## src/rtl/pc_seq_pkg.sv

```systemverilog
// Shared types and constants for the PC sequencer.
// Holds the FSM state encoding and instruction field positions.
package pc_seq_pkg;

    typedef enum logic [1:0] {
        IDLE,
        FETCH,
        EXEC,
        HALT
    } state_t;

    localparam int DEF_PC_W        = 8;
    localparam int DEF_INSTR_W     = 12;
    localparam int DEF_STACK_DEPTH = 8;

    // Opcode is the top nibble of the instruction word.
    localparam int OP_W     = 4;
    localparam int OP_MSB_OFS = 1;
    localparam int OP_LSB_OFS = OP_W;

endpackage

```

## src/rtl/return_stack.sv

```systemverilog
// Hardware return stack: pointer is reset, storage is not.
// Push writes at sp, pop exposes the entry at sp-1 as top.
module return_stack
    import pc_seq_pkg::*;
#(
    parameter int PC_W        = DEF_PC_W,
    parameter int STACK_DEPTH = DEF_STACK_DEPTH
) (
    input  logic                           clk,
    input  logic                           rst_n,
    input  logic                           push,
    input  logic                           pop,
    input  logic [PC_W-1:0]                push_data,
    output logic [PC_W-1:0]                top,
    output logic [$clog2(STACK_DEPTH):0]   sp,
    output logic                           full,
    output logic                           empty
);

    localparam int AW = $clog2(STACK_DEPTH);
    localparam int SW = AW + 1;

    logic [PC_W-1:0] mem [STACK_DEPTH];
    logic [AW-1:0]   wr_idx;
    logic [AW-1:0]   rd_idx;

    assign wr_idx = sp[AW-1:0];
    assign rd_idx = wr_idx - AW'(1);
    assign top    = mem[rd_idx];
    assign full   = (sp == SW'(STACK_DEPTH));
    assign empty  = (sp == '0);

    always_ff @(posedge clk) begin
        if (push) begin
            mem[wr_idx] <= push_data;
        end
    end

    always_ff @(posedge clk or negedge rst_n) begin
        if (!rst_n) begin
            sp <= '0;
        end else if (push) begin
            sp <= sp + SW'(1);
        end else if (pop) begin
            sp <= sp - SW'(1);
        end
    end

endmodule

```

## src/rtl/pc_sequencer.sv

```systemverilog
// Instruction sequencer: fetch over req/ack, one-cycle execute strobe,
// next-PC selection from decoder controls with a hardware return stack.
module pc_sequencer
    import pc_seq_pkg::*;
#(
    parameter int PC_W        = DEF_PC_W,
    parameter int INSTR_W     = DEF_INSTR_W,
    parameter int STACK_DEPTH = DEF_STACK_DEPTH
) (
    input  logic                          clk,
    input  logic                          rst_n,
    input  logic                          run,
    output logic                          imem_req,
    output logic [PC_W-1:0]               imem_addr,
    input  logic                          imem_ack,
    input  logic [INSTR_W-1:0]            imem_rdata,
    output logic [INSTR_W-1:0]            instr,
    output logic                          exec_en,
    input  logic                          stack_up,
    input  logic                          stack_down,
    input  logic                          c_cond,
    input  logic                          c_stack,
    input  logic                          cond_met,
    output logic [PC_W-1:0]               pc,
    output logic [$clog2(STACK_DEPTH):0]  sp,
    output logic                          stack_err,
    output logic                          halted
);

    state_t          state;
    state_t          state_nx;
    logic            in_exec;
    logic            push;
    logic            pop;
    logic            err;
    logic            full;
    logic            empty;
    logic [PC_W-1:0] top;
    logic [PC_W-1:0] target;
    logic [PC_W-1:0] pc_inc;
    logic [PC_W-1:0] pc_nx;

    assign in_exec   = (state == EXEC);
    assign target    = instr[PC_W-1:0];
    assign pc_inc    = pc + PC_W'(1);
    assign imem_addr = pc;

    return_stack #(
        .PC_W        (PC_W),
        .STACK_DEPTH (STACK_DEPTH)
    ) u_stack (
        .clk       (clk),
        .rst_n     (rst_n),
        .push      (push),
        .pop       (pop),
        .push_data (pc_inc),
        .top       (top),
        .sp        (sp),
        .full      (full),
        .empty     (empty)
    );

    // Call outranks return, return outranks jump; errors freeze the pc.
    always_comb begin
        push  = 1'b0;
        pop   = 1'b0;
        err   = 1'b0;
        pc_nx = pc_inc;
        if (stack_up) begin
            if (full) begin
                err   = in_exec;
                pc_nx = pc;
            end else begin
                push  = in_exec;
                pc_nx = target;
            end
        end else if (stack_down) begin
            if (empty) begin
                err   = in_exec;
                pc_nx = pc;
            end else begin
                pop   = in_exec;
                pc_nx = top;
            end
        end else if (c_cond && !c_stack && cond_met) begin
            pc_nx = target;
        end
    end

    always_comb begin
        state_nx = state;
        unique case (state)
            IDLE:  if (run) state_nx = FETCH;
            FETCH: if (imem_ack) state_nx = EXEC;
            EXEC: begin
                if (err)      state_nx = HALT;
                else if (run) state_nx = FETCH;
                else          state_nx = IDLE;
            end
            HALT:  state_nx = HALT;
            default: state_nx = IDLE;
        endcase
    end

    always_comb begin
        exec_en = (state == EXEC);
        halted  = (state == HALT);
    end

    always_ff @(posedge clk or negedge rst_n) begin
        if (!rst_n) begin
            state     <= IDLE;
            imem_req  <= 1'b0;
            instr     <= '0;
            pc        <= '0;
            stack_err <= 1'b0;
        end else begin
            state    <= state_nx;
            imem_req <= (state_nx == FETCH);
            if (state == FETCH && imem_ack) begin
                instr <= imem_rdata;
            end
            if (in_exec) begin
                pc <= pc_nx;
            end
            if (err) begin
                stack_err <= 1'b1;
            end
        end
    end

endmodule

```

## config.mk

```make
export PLATFORM = ihp-sg13g2
export DESIGN_NAME = pc_sequencer
export DESIGN_NICKNAME = d
export VERILOG_FILES = /design/src/rtl/pc_seq_pkg.sv /design/src/rtl/return_stack.sv /design/src/rtl/pc_sequencer.sv
export SDC_FILE = /design/constraint.sdc
export NUM_CORES = 1
export LEC_CHECK = 0
export BUFFER_PORTS_ARGS = -buffer_cell sg13g2_buf_2
export CORE_UTILIZATION = 58
export CTS_CLUSTER_DIAMETER = 150
export DETAILED_ROUTE_END_ITERATION = 10
export GPL_ROUTABILITY_DRIVEN = 0
export PLACE_DENSITY = 0.82
export SLEW_MARGIN = 20
export SYNTH_ARGS = -nofsm -noshare
export SYNTH_HDL_FRONTEND = slang
export SYNTH_SLANG_ARGS = --single-unit
```

## constraint.sdc

```tcl
create_clock -name clk -period 1.83 [get_ports clk]
set_clock_uncertainty 0.1 [all_clocks]
set_input_delay 0.2745 -clock clk [delete_from_list [all_inputs] [get_ports clk]]
set_output_delay 0.2745 -clock clk [all_outputs]
set_load 0.005 [all_outputs]
```

# Yosys cells after proc, flatten, opt, wreduce, memory -nomap -nowiden
# Memory sizes are Yosys's and may differ from the RTL's.
# Index checks and enable logic that the tools add are counted.
# totals
register_bits,28
latch_bits,0
ram_bits,64
mem_bits_ro,0
inputBits,21
out_inout_bits,36
elab_cells,49
mem_count,1
# classes
addsub,4
mul,0
n_div,0
order_cmp,0
n_eq_ne,7
shifts,0
n_mux,23
n_bitwise,0
reduce_logical,8
# memory_table
memory,depth,width,rd,rd_ports_with_merged_regs,write_ports,line_no,source
u_stack.mem,8,8,1,0,1,return_stack.sv:23,logic [PC_W-1:0] mem [STACK_DEPTH];
# op_table
operator,n
$mux W8,5
$mux W1,12
$add A8 B1 Y8 const B,1
$mux W4,2
$pmux W2 S4,1
$mux W2,3
$add A4 B1 Y4 const B,1
$eq A2 B1 Y1 const B,2
$eq A2 B2 Y1 const B,2
$eq A4 B4 Y1 const B,1
$logic_not A4 Y1,1
$sub A4 B1 Y4 const B,1
$logic_and A1 B1 Y1,3
$ne A3 B3 Y1 const B,1
$reduce_and A3 Y1,1
$sub A3 B1 Y3 const B,1
$logic_not A2 Y1,1
$ne A2 B2 Y1 const B,1
$reduce_bool A2 Y1,1
$logic_not A1 Y1,1

# Depth between registers and ports, before layout
# Gate-level depths: netlist of the first run.
# logic_depth
depth_word,7
mapped_depth,8

# Cells and area by module
# Synthesis of the first run repeated with hierarchy kept, for this count alone.
# hier_totals
cells_unflattened,384
hier_area_um2,8472.9
# by_module_without_submodules
mod,instances,cells_each,area_per_inst_um2,seq_area_each_um2
return_stack,1,250,6130.8,3331.2
pc_sequencer,1,134,2342.1,1175.7

# Least setup slack after synthesis of the first run
# OpenSTA, ideal clock, no wires.
# synth_timing
path_type,reg2reg
start,reg pc[0] (netlist: imem_addr[0])
end,reg pc[6] (netlist: imem_addr[6])
setup_ps,119
arrival_ps,1075
required_time_ps,1611
slack_ps,536
stages_incl_launch_ff,8
n_path_buf,2
synth_period_minus_slack_ps,1294
cell_sequence,dfrbpq_1 buf_8 and4_1 buf_8 nand3_1 xor2_1 a21oi_1 a21o_1
# synth_via
elab_chain_cells,4
# synth_rtl
item,line_no,source
"start, declared",pc_sequencer.sv:24,"output logic [PC_W-1:0] pc,"
"start signal, assigned",pc_sequencer.sv:124,pc <= pc_nx;
$add A8 B1 Y8,pc_sequencer.sv:45,assign pc_inc = pc + PC_W'(1);
$mux W8,pc_sequencer.sv:85,end else if (c_cond && !c_stack && cond_met) begin
$mux W8,pc_sequencer.sv:77,end else if (stack_down) begin
$mux W8,pc_sequencer.sv:69,if (stack_up) begin
# Every way passes these cells.
# A chain may end at the register's enable or synchronous reset.

# Worst setup path after layout of the first run
# layout_timing
start,reg state[1]
end,mem u_stack.mem[7][1] in the netlist's numbering
# layout_via
elab_chain_cells,5
# layout_rtl
item,line_no,source
"start, declared",pc_sequencer.sv:30,state_t state;
"start signal, assigned",pc_sequencer.sv:118,state <= state_nx;
$eq A2 B2 Y1,pc_sequencer.sv:43,assign in_exec = (state == EXEC);
$mux W1,pc_sequencer.sv:70,if (full) begin
$mux W1,pc_sequencer.sv:69,
$mux W1,return_stack.sv:34,if (push) begin
$mux W1 (not written as such),return_stack.sv:35,mem[wr_idx] <= push_data;
"end, declared",return_stack.sv:23,
# Every way passes these cells.

==> results of run 1 <==
[placed cells by master (no fill, tap or decap), types with 9 or more instances in the layout]
cell type and n:
dfrbpq_1 92, nand3_1 9, a21oi_1 69, mux4_1 15
inv_1 15, mux2_1 25, buf_8 16, buf_2 62
nand2_1 13, tiehi 64, buf_1 29, nor2_1 66
o21ai_1 15
[worst max-delay path, delay by kind of cell, from the launching register on]
family / cells / cell delay [ns]
simple gates: 4 / 0.85
flops: 1 / 0.23
buf+inv: 1 / 0.22
compound gates: 1 / 0.06
[through the flow]
stage	utilization (%)	hold slack, ns
CTS	67.8	0.00232
detailed placement	64.7	0.176
floorplan	-	0.171
global route	68.3	0.00246
global placement	64.7	0.172
finish	68.3	0.0291
[layout make-up]
class | instances | area share, %
clock buffer | 17 | 4.11
clock inverter | 4 | 0.229
inverter | 11 | 0.629
multi-input combinational | 277 | 33.9
sequential | 92 | 47.3
tie | 64 | 4.88
timing repair buffer | 96 | 8.97
[state kept, by name, summed over array words and instances (netlist names)]
| name | count |
|---|---|
| u_stack.mem | 64 |
| instr | 12 |
| imem_addr | 8 |
| u_stack.sp | 4 |
| state | 2 |
| imem_req | 1 |
| stack_err | 1 |
[cells by family (layout without fill, tap and decap cells)]
family	after synthesis	after routing
other	1	64
AO/OA/AOI/OAI	100	100
flip-flops	92	92
buffers and inverters	46	128
multiplexers	40	40
XOR/XNOR	11	11
AND/OR/NAND/NOR	126	126
[timing repair]
item | CTS | global route
endpoints found under the hold margin | 1 | 4
hold buffers | 1 | 4
setup buffers | 0 | 0
endpoints found under the setup margin | 0 | 0
[how the worst max path moves through the flow]
stage	from	end	slack (ns)
3_5_place_dp	state[1]$_DFF_PN0_	u_stack.mem[7][1]$_DFFE_PP_	0.27
6_report	state[1]$_DFF_PN0_	u_stack.mem[7][1]$_DFFE_PP_	0.24
2_1_floorplan	imem_addr[0]$_DFFE_PN0P_	imem_addr[6]$_DFFE_PN0P_	0.54
4_1_cts	state[1]$_DFF_PN0_	u_stack.mem[7][1]$_DFFE_PP_	0.24
3_3_place_gp	u_stack.sp[1]$_DFFE_PN0P_	imem_addr[2]$_DFFE_PN0P_	0.36
5_1_grt	state[1]$_DFF_PN0_	u_stack.mem[7][1]$_DFFE_PP_	0.12
[per-layer routing]
metal	up-vias	track usage, %
Metal1	1755	-
Metal3	128	12.7
Metal4	0	0.345
Metal5	-	0
Metal2	1629	23.4
[where the power goes]
part / switching, uW / internal (uW)
registers: 386 / 3790
clock network: 498 / 666
logic: 1060 / 1150
==> impl_metrics.json, run 1 <==
{
  "status": "finished with violations",
  "violations": "fanout limit",
  "final-instance-count-excl-fill": 561,
  "die_y_um": 154,
  "layout_setup_ws_ns": 0.238,
  "dr_total_vias": 3512,
  "drive_above_1_share_pct": 16.6,
  "r2r_start": "state[1]$_DFF_PN0_",
  "maxCapViolations": 0,
  "multiInputGateArea_mm2": 0.00323,
  "rsz0062_at_grt": "false",
  "synth_area_mm2": 0.00828,
  "highest_layer": "Metal4",
  "powerDensity_mw_per_mm2": 794,
  "drv_slew": 0,
  "numCtsBuffers": 17,
  "power_uw": 7560,
  "netlist_top_cells_area": "dfrbpq_1 (54%), a21oi_1 (7.6%), mux4_1 (6.9%)",
  "synthMuxAreaShare_pct": 12.4,
  "avgViaCountPerCell": 6.26,
  "core_area_mm2": 0.0139,
  "synth_xor_area_share_pct": 1.93,
  "arrival_ns": 1.70,
  "cts_sinks": 92,
  "startpoint_type": "flop",
  "wl_mm": 15.2,
  "r2r_slack_ns": 0.24,
  "drv_fanout": 1,
  "setup_viol": 0,
  "start_util_pct": 59.4,
  "endpoint_kind": "flop",
  "post_drt_wl_per_cell_um": 27.0,
  "drt-pass1-iter-count": 4,
  "synthCells": 416,
  "die_x_um": 154,
  "synth-compound-area-share_pct": 11.6,
  "dp_slack_ns": 0.265,
  "crit_path_max_incr_delay_ns": 0.31,
  "yosys.area_share.simple_pct": 13.0,
  "leakage_uw": 0.340,
  "htree_levels": 4,
  "synth_area_per_cell_um2": 19.9,
  "cts_resized": 0,
  "seq_area_frac_synth_pct": 54.4,
  "crit_fanout": 8,
  "grtUsageTotal_pct": 8.79,
  "design_area_mm2": 0.00953,
  "slew_headroom_pct": 83.6,
  "min_path_type": "input pin to flop",
  "whs_endpoint": "instr[7]$_DFFE_PN0P_",
  "ys_types": 32,
  "worstPathCellList": "nor2b_2 > nand3_1 > nor2_2 > buf_1 > nor2_1 > a21oi_1",
  "clockBufferDepth": 2,
  "synth_comb_area_leader": "simple AND/OR/NAND/NOR gates",
  "antenna_cells": 0,
  "period_minus_slack_ns": 1.59,
  "grt_pass1_wl_mm": 23.6,
  "ys_seq_elements": 92,
  "ios": 57,
  "grt_max_degree": 17,
  "yosysTopAreaCellShare_pct": 54.4,
  "routed-wl-metal4_um": 761,
  "yosysTopAreaCell": "dfrbpq_1",
  "crit_required_ns": 1.94,
  "r2r.worst_path.cells": 6,
  "root_buffer": "buf_4",
  "slowest_stage": "nand3_1",
  "setup.worst_path.class": "flop to flop",
  "clk_latency_ns": 0.34,
  "synth_ff_type": "dfrbpq_1",
  "max_freq_mhz": 628,
  "grt_pass1_vias": 3448,
  "cts_tree": "done",
  "rows": 31,
  "r2r-end": "u_stack.mem[7][1]$_DFFE_PP_",
  "ant_nets": 0,
  "fin_crit_sh_pct": 87.0,
  "portBuffers": 56,
  "hpwl_mm": 11.8,
  "worst_pin_slew_ns": 0.411,
  "synthToLayoutAreaGrowth_pct": 15.0,
  "antenna_found_initial": 0,
  "placed_cell_area_mm2": 0.00903,
  "n_tap_cell": 0,
  "drt-metal2-wl_mm": 7.97,
  "nNetsFinal": 580,
  "dr.first_iter.drc_count": 192,
  "path_clk_slew_ns": 0.03,
  "place_inst": 535,
  "synth_most_common_cell": "dfrbpq_1",
  "ir_drop_mv": 8.55,
  "drcViolationCount": 0,
  "worstHoldStart": "imem_rdata[7]",
  "ff_latch_area_mm2": 0.00451,
  "ys_warn_count": 1,
  "wl_metal3_mm": 6.43,
  "overflow": 0,
  "hold_violations": 0,
  "dieArea_mm2": 0.0239,
  "hold_depth": 2,
  "n_fill_cell": 612,
  "fin_setup_tns_ns": 0,
  "synthTopCellsByCount": "dfrbpq_1 (92), a21oi_1 (69), nor2_1 (66), mux2_1 (25)"
}
No activity file was read; power rests on OpenSTA's default activity.
==> inputs of run 2 (changes only) <==
CORE_MARGIN = 35   (was not set)
==> impl_metrics.json, run 2 (synthesis results as in run 1) <==
{
  "cts_resized": 0,
  "clockBufferDepth": 2,
  "hold_depth": 3,
  "r2r-end": "u_stack.mem[4][6]$_DFFE_PP_",
  "synthToLayoutAreaGrowth_pct": 14.2,
  "largest_reg_flops": 64,
  "dieArea_mm2": 0.0359,
  "r2r_start": "state[1]$_DFF_PN0_",
  "top_register": "u_stack.mem",
  "nNetsFinal": 573,
  "hpwl_mm": 12.4,
  "root_buffer": "buf_4",
  "grt_pass1_wl_mm": 24.1,
  "post_drt_wl_per_cell_um": 28.2,
  "slew_headroom_pct": 83.0,
  "max_freq_mhz": 621,
  "layout_commonest_cell": "dfrbpq_1",
  "power_frac_seq_pct": 55.2,
  "die_y_um": 189,
  "rsz0062_at_grt": "false",
  "period_minus_slack_ns": 1.61,
  "postCtsSetupBuffers": 0,
  "drv_fanout": 1,
  "avgViaCountPerCell": 6.22,
  "grt_pass1_vias": 3504,
  "hold_violations": 0,
  "htree_levels": 4,
  "whs_endpoint": "instr[5]$_DFFE_PN0P_",
  "combPwrFrac_pct": 29.5,
  "drive_above_1_share_pct": 17.0,
  "clockPowerShare_pct": 15.2,
  "rows": 30,
  "worstHoldStart": "imem_rdata[5]",
  "endpoint_kind": "flop",
  "maxCapViolations": 0,
  "min_path_type": "input pin to flop",
  "routed-wl-metal4_um": 637,
  "leakage_uw": 0.316,
  "startpoint_type": "flop",
  "status": "finished with violations",
  "drv_slew": 0,
  "grtUsageTotal_pct": 5.82,
  "highest_layer": "Metal4",
  "core_area_mm2": 0.0135,
  "wl_metal3_mm": 7.15,
  "start_util_pct": 61.3,
  "drt-pass1-iter-count": 4,
  "powerDensity_mw_per_mm2": 797,
  "violations": "fanout limit",
  "wl_mm": 15.6,
  "cts_sinks": 92,
  "worst_pin_slew_ns": 0.427,
  "ir_drop_mv": 9.65,
  "ios": 57,
  "overflow": 0,
  "numCtsBuffers": 17,
  "antenna_cells": 0,
  "setup.worst_path.class": "flop to flop",
  "arrival_ns": 1.72,
  "clk_latency_ns": 0.33,
  "r2r.worst_path.cells": 6,
  "p_int_uw": 5610,
  "antenna_found_initial": 0,
  "path_clk_slew_ns": 0.03,
  "fin_setup_tns_ns": 0,
  "cts_tree": "done",
  "switchingPower_uw": 1920,
  "crit_required_ns": 1.94,
  "fin_crit_sh_pct": 88.0,
  "setup_viol": 0,
  "drcViolationCount": 0,
  "die_x_um": 189,
  "portBuffers": 56,
  "r2r_slack_ns": 0.22,
  "layout_common_cells": "dfrbpq_1 (92), a21oi_1 (69), nor2_1 (66), tiehi (64), buf_2 (62)",
  "utilization_pct": 70.0,
  "ant_nets": 0,
  "drt-metal2-wl_mm": 7.85,
  "sw_frac_of_total_pct": 25.5,
  "dr_total_vias": 3444,
  "grt_max_degree": 17,
  "crit_fanout": 8,
  "dr.first_iter.drc_count": 206,
  "n_tap_cell": 0
}
-- run 2: how the worst max path moves through the flow --
stage	depth (start not counted)	startpoint	to	slack (ns)
after floorplan	7	imem_addr[0]$_DFFE_PN0P_	imem_addr[6]$_DFFE_PN0P_	0.54
after global placement	7	stack_up	imem_addr[5]$_DFFE_PN0P_	0.29
after detailed placement	6	state[1]$_DFF_PN0_	u_stack.mem[4][5]$_DFFE_PP_	0.24
after CTS	6	state[1]$_DFF_PN0_	u_stack.mem[4][6]$_DFFE_PP_	0.22
after global routing	6	state[1]$_DFF_PN0_	u_stack.mem[4][6]$_DFFE_PP_	0.12
final	6	state[1]$_DFF_PN0_	u_stack.mem[4][6]$_DFFE_PP_	0.22
-- run 2: critical path: stages, from the launching register on --
cell and delay [ns]:
dfrbpq_1 0.22, nor2b_2 0.21, nand3_1 0.31, nor3_2 0.29, buf_1 0.22, nor2_1 0.06
a21oi_1 0.06
-- run 2: stage by stage --
step | setup WS [ns] | area (um2) | hold slack, ns | std cells | total power (uW)
2_1_floorplan | 0.536 | 8740 | 0.171 | 479 | 5730
4_1_cts | 0.222 | 9450 | 0.0179 | 554 | 7570
5_1_grt | 0.117 | 9450 | 0.00148 | 554 | 7900
6_report | 0.219 | 9450 | 0.0286 | 554 | 7530
3_3_place_gp | 0.289 | 9020 | 0.172 | 532 | 6310
3_5_place_dp | 0.235 | 9020 | 0.193 | 532 | 6420
-- run 2: power groups by stage --
stage               registers (uW)  clock network [uW]  logic [uW]
finish                        4160                1150        2230
detailed placement            4190                   0        2230
global route                  4230                1230        2450
global placement              4160                   0        2160
CTS                           4160                1170        2240
floorplan                     4060                   0        1670
-- run 2: area by class of cell --
cell class | count | area [um2]
clock inverter | 4 | 21.8
fill | 581 | 4040
multi-input combinational | 277 | 3230
timing repair buffer | 89 | 784
sequential | 92 | 4510
tie | 64 | 464
inverter | 11 | 59.9
clock buffer | 17 | 392
-- run 2: timing repair --
action,in CTS,in global routing
endpoints found under the hold margin,1,0
hold buffers,1,0
endpoints found under the setup margin,0,0
-- run 2: per-layer routing --
layer / up-vias / global-route usage (%)
Metal1: 1737 / -
Metal2: 1596 / 13.8
Metal3: 111 / 9.80
Metal4: 0 / 0.0598
Metal5: - / 0
==> inputs of run 3 (changes only) <==
CORE_ASPECT_RATIO = 0.6   (was not set)
==> impl_metrics.json, run 3 (synthesis results as in run 1) <==
{
  "switchingPower_uw": 2120,
  "multiInputGateArea_mm2": 0.00323,
  "p_int_uw": 6270,
  "portBuffers": 56,
  "crit_fanout": 8,
  "period_minus_slack_ns": 1.62,
  "clk_latency_ns": 0.29,
  "wl_mm": 17.1,
  "drcViolationCount": 0,
  "fin_setup_tns_ns": 0,
  "ant_nets": 0,
  "layout_common_cells": "dfrbpq_1 (92), a21oi_1 (69), nor2_1 (66), tiehi (64), buf_2 (59)",
  "dieArea_mm2": 0.0365,
  "worst_pin_slew_ns": 0.460,
  "avgViaCountPerCell": 6.11,
  "hpwl_mm": 13.4,
  "crit_required_ns": 1.89,
  "synthToLayoutAreaGrowth_pct": 18.8,
  "antenna_found_initial": 0,
  "rsz0062_at_grt": "false",
  "clockBufferDepth": 2,
  "dr.first_iter.drc_count": 194,
  "postCtsHoldBufs": 0,
  "top_register": "u_stack.mem",
  "drv_slew": 0,
  "antenna_cells": 0,
  "min_path_type": "input pin to flop",
  "combPwrFrac_pct": 27.3,
  "finalHoldWorstSlack_ns": 0.0608,
  "core_area_mm2": 0.0134,
  "power_frac_seq_pct": 49.8,
  "arrival_ns": 1.68,
  "path_clk_slew_ns": 0.03,
  "overflow": 0,
  "layout_commonest_cell": "dfrbpq_1",
  "ff_latch_area_mm2": 0.00451,
  "clockPowerShare_pct": 22.9,
  "fin_crit_sh_pct": 88.8,
  "die_y_um": 163,
  "grt_max_degree": 17,
  "cts_resized": 0,
  "root_buffer": "buf_8",
  "ios": 57,
  "hold_violations": 0,
  "slew_headroom_pct": 81.7,
  "leakage_uw": 0.289,
  "sw_frac_of_total_pct": 25.3,
  "setup_viol": 0,
  "start_util_pct": 61.8,
  "drt-pass1-iter-count": 4,
  "dr_total_vias": 3417,
  "max_freq_mhz": 616,
  "n_tap_cell": 0,
  "cts_tree": "done",
  "postCtsSetupBuffers": 0,
  "largest_reg_flops": 64,
  "r2r_slack_ns": 0.21,
  "cts_sinks": 92,
  "grt_pass1_vias": 3597,
  "violations": "fanout limit",
  "n_fill_cell": 579,
  "die_x_um": 224,
  "crit_path_max_incr_delay_ns": 0.32,
  "rows": 23,
  "slowest_stage": "nand3_1",
  "numCtsBuffers": 17,
  "ir_drop_mv": 18.1,
  "worstPathCellList": "nor2b_2 > nand3_1 > nor2_2 > buf_1 > nor2_1 > a21oi_1",
  "setup.worst_path.class": "flop to flop",
  "post_drt_wl_per_cell_um": 30.6,
  "drive_above_1_share_pct": 16.3,
  "powerDensity_mw_per_mm2": 854,
  "htree_levels": 4,
  "grt_pass1_wl_mm": 25.8,
  "maxCapViolations": 0,
  "startpoint_type": "flop",
  "status": "finished with violations",
  "nNetsFinal": 578,
  "endpoint_kind": "flop",
  "grtUsageTotal_pct": 6.23,
  "drv_fanout": 1
}
[run 3: changes by cell type in the layout (fill, tap and decap cells not counted), sizes merged]
cell,change
buf,+6
dlygate4sd3,-1
[run 3: worst max-delay path, delay by kind of cell (launching register included)]
| family | cells | cell delay [ns] |
|---|---|---|
| DFF | 1 | 0.22 |
| buffers and inverters | 1 | 0.21 |
| and+or+nand+nor | 4 | 0.88 |
| AOI/OAI and AO/OA | 1 | 0.08 |
[run 3: area by class of cell]
| type | count | share of cell area, % |
|---|---|---|
| clock buffer | 17 | 7.62 |
| clock inverter | 4 | 0.221 |
| inverter | 11 | 0.609 |
| multi-input combinational | 277 | 32.8 |
| sequential | 92 | 45.8 |
| tie | 64 | 4.72 |
| timing repair buffer | 94 | 8.19 |
[run 3: per-stage QoR]
step | setup slack (ns) | total power, uW | instances | area [um2] | util [%]
after floorplan | 0.536 | 5730 | 479 | 8740 | -
after global placement | 0.318 | 6360 | 538 | 9060 | 67.7
after detailed placement | 0.234 | 6480 | 538 | 9060 | 67.7
after CTS | 0.236 | 8430 | 559 | 9830 | 73.4
after global routing | 0.121 | 8750 | 559 | 9830 | 73.4
final | 0.205 | 8390 | 559 | 9830 | 73.4
[run 3: power groups by stage]
stage	registers, uW	clock network, uW	logic [uW]
2_1_floorplan	4060	0	1670
3_3_place_gp	4160	0	2200
3_5_place_dp	4190	0	2290
4_1_cts	4170	1940	2320
5_1_grt	4240	2020	2500
6_report	4180	1920	2290
[run 3: path summary, 6_finish.rpt]
check	from	endpoint	depth (start not counted)
max in group asynchronous	rst_n	instr[9]$_DFFE_PN0P_	2
min	run	imem_req$_DFF_PN0_	3
min reg2reg	stack_err$_DFFE_PN0P_	stack_err$_DFFE_PN0P_	1
max	state[1]$_DFF_PN0_	u_stack.mem[5][1]$_DFFE_PP_	6
max reg2reg	state[1]$_DFF_PN0_	u_stack.mem[5][1]$_DFFE_PP_	6
min in group asynchronous	rst_n	imem_addr[2]$_DFFE_PN0P_	1
[run 3: per-layer routing]
metal,global-route usage [%],vias to the layer above,routed length [um]
Metal1,-,1746,-
Metal2,15.1,1585,8970
Metal3,10.3,84,7520
Metal4,0,2,567
Metal5,0,-,36
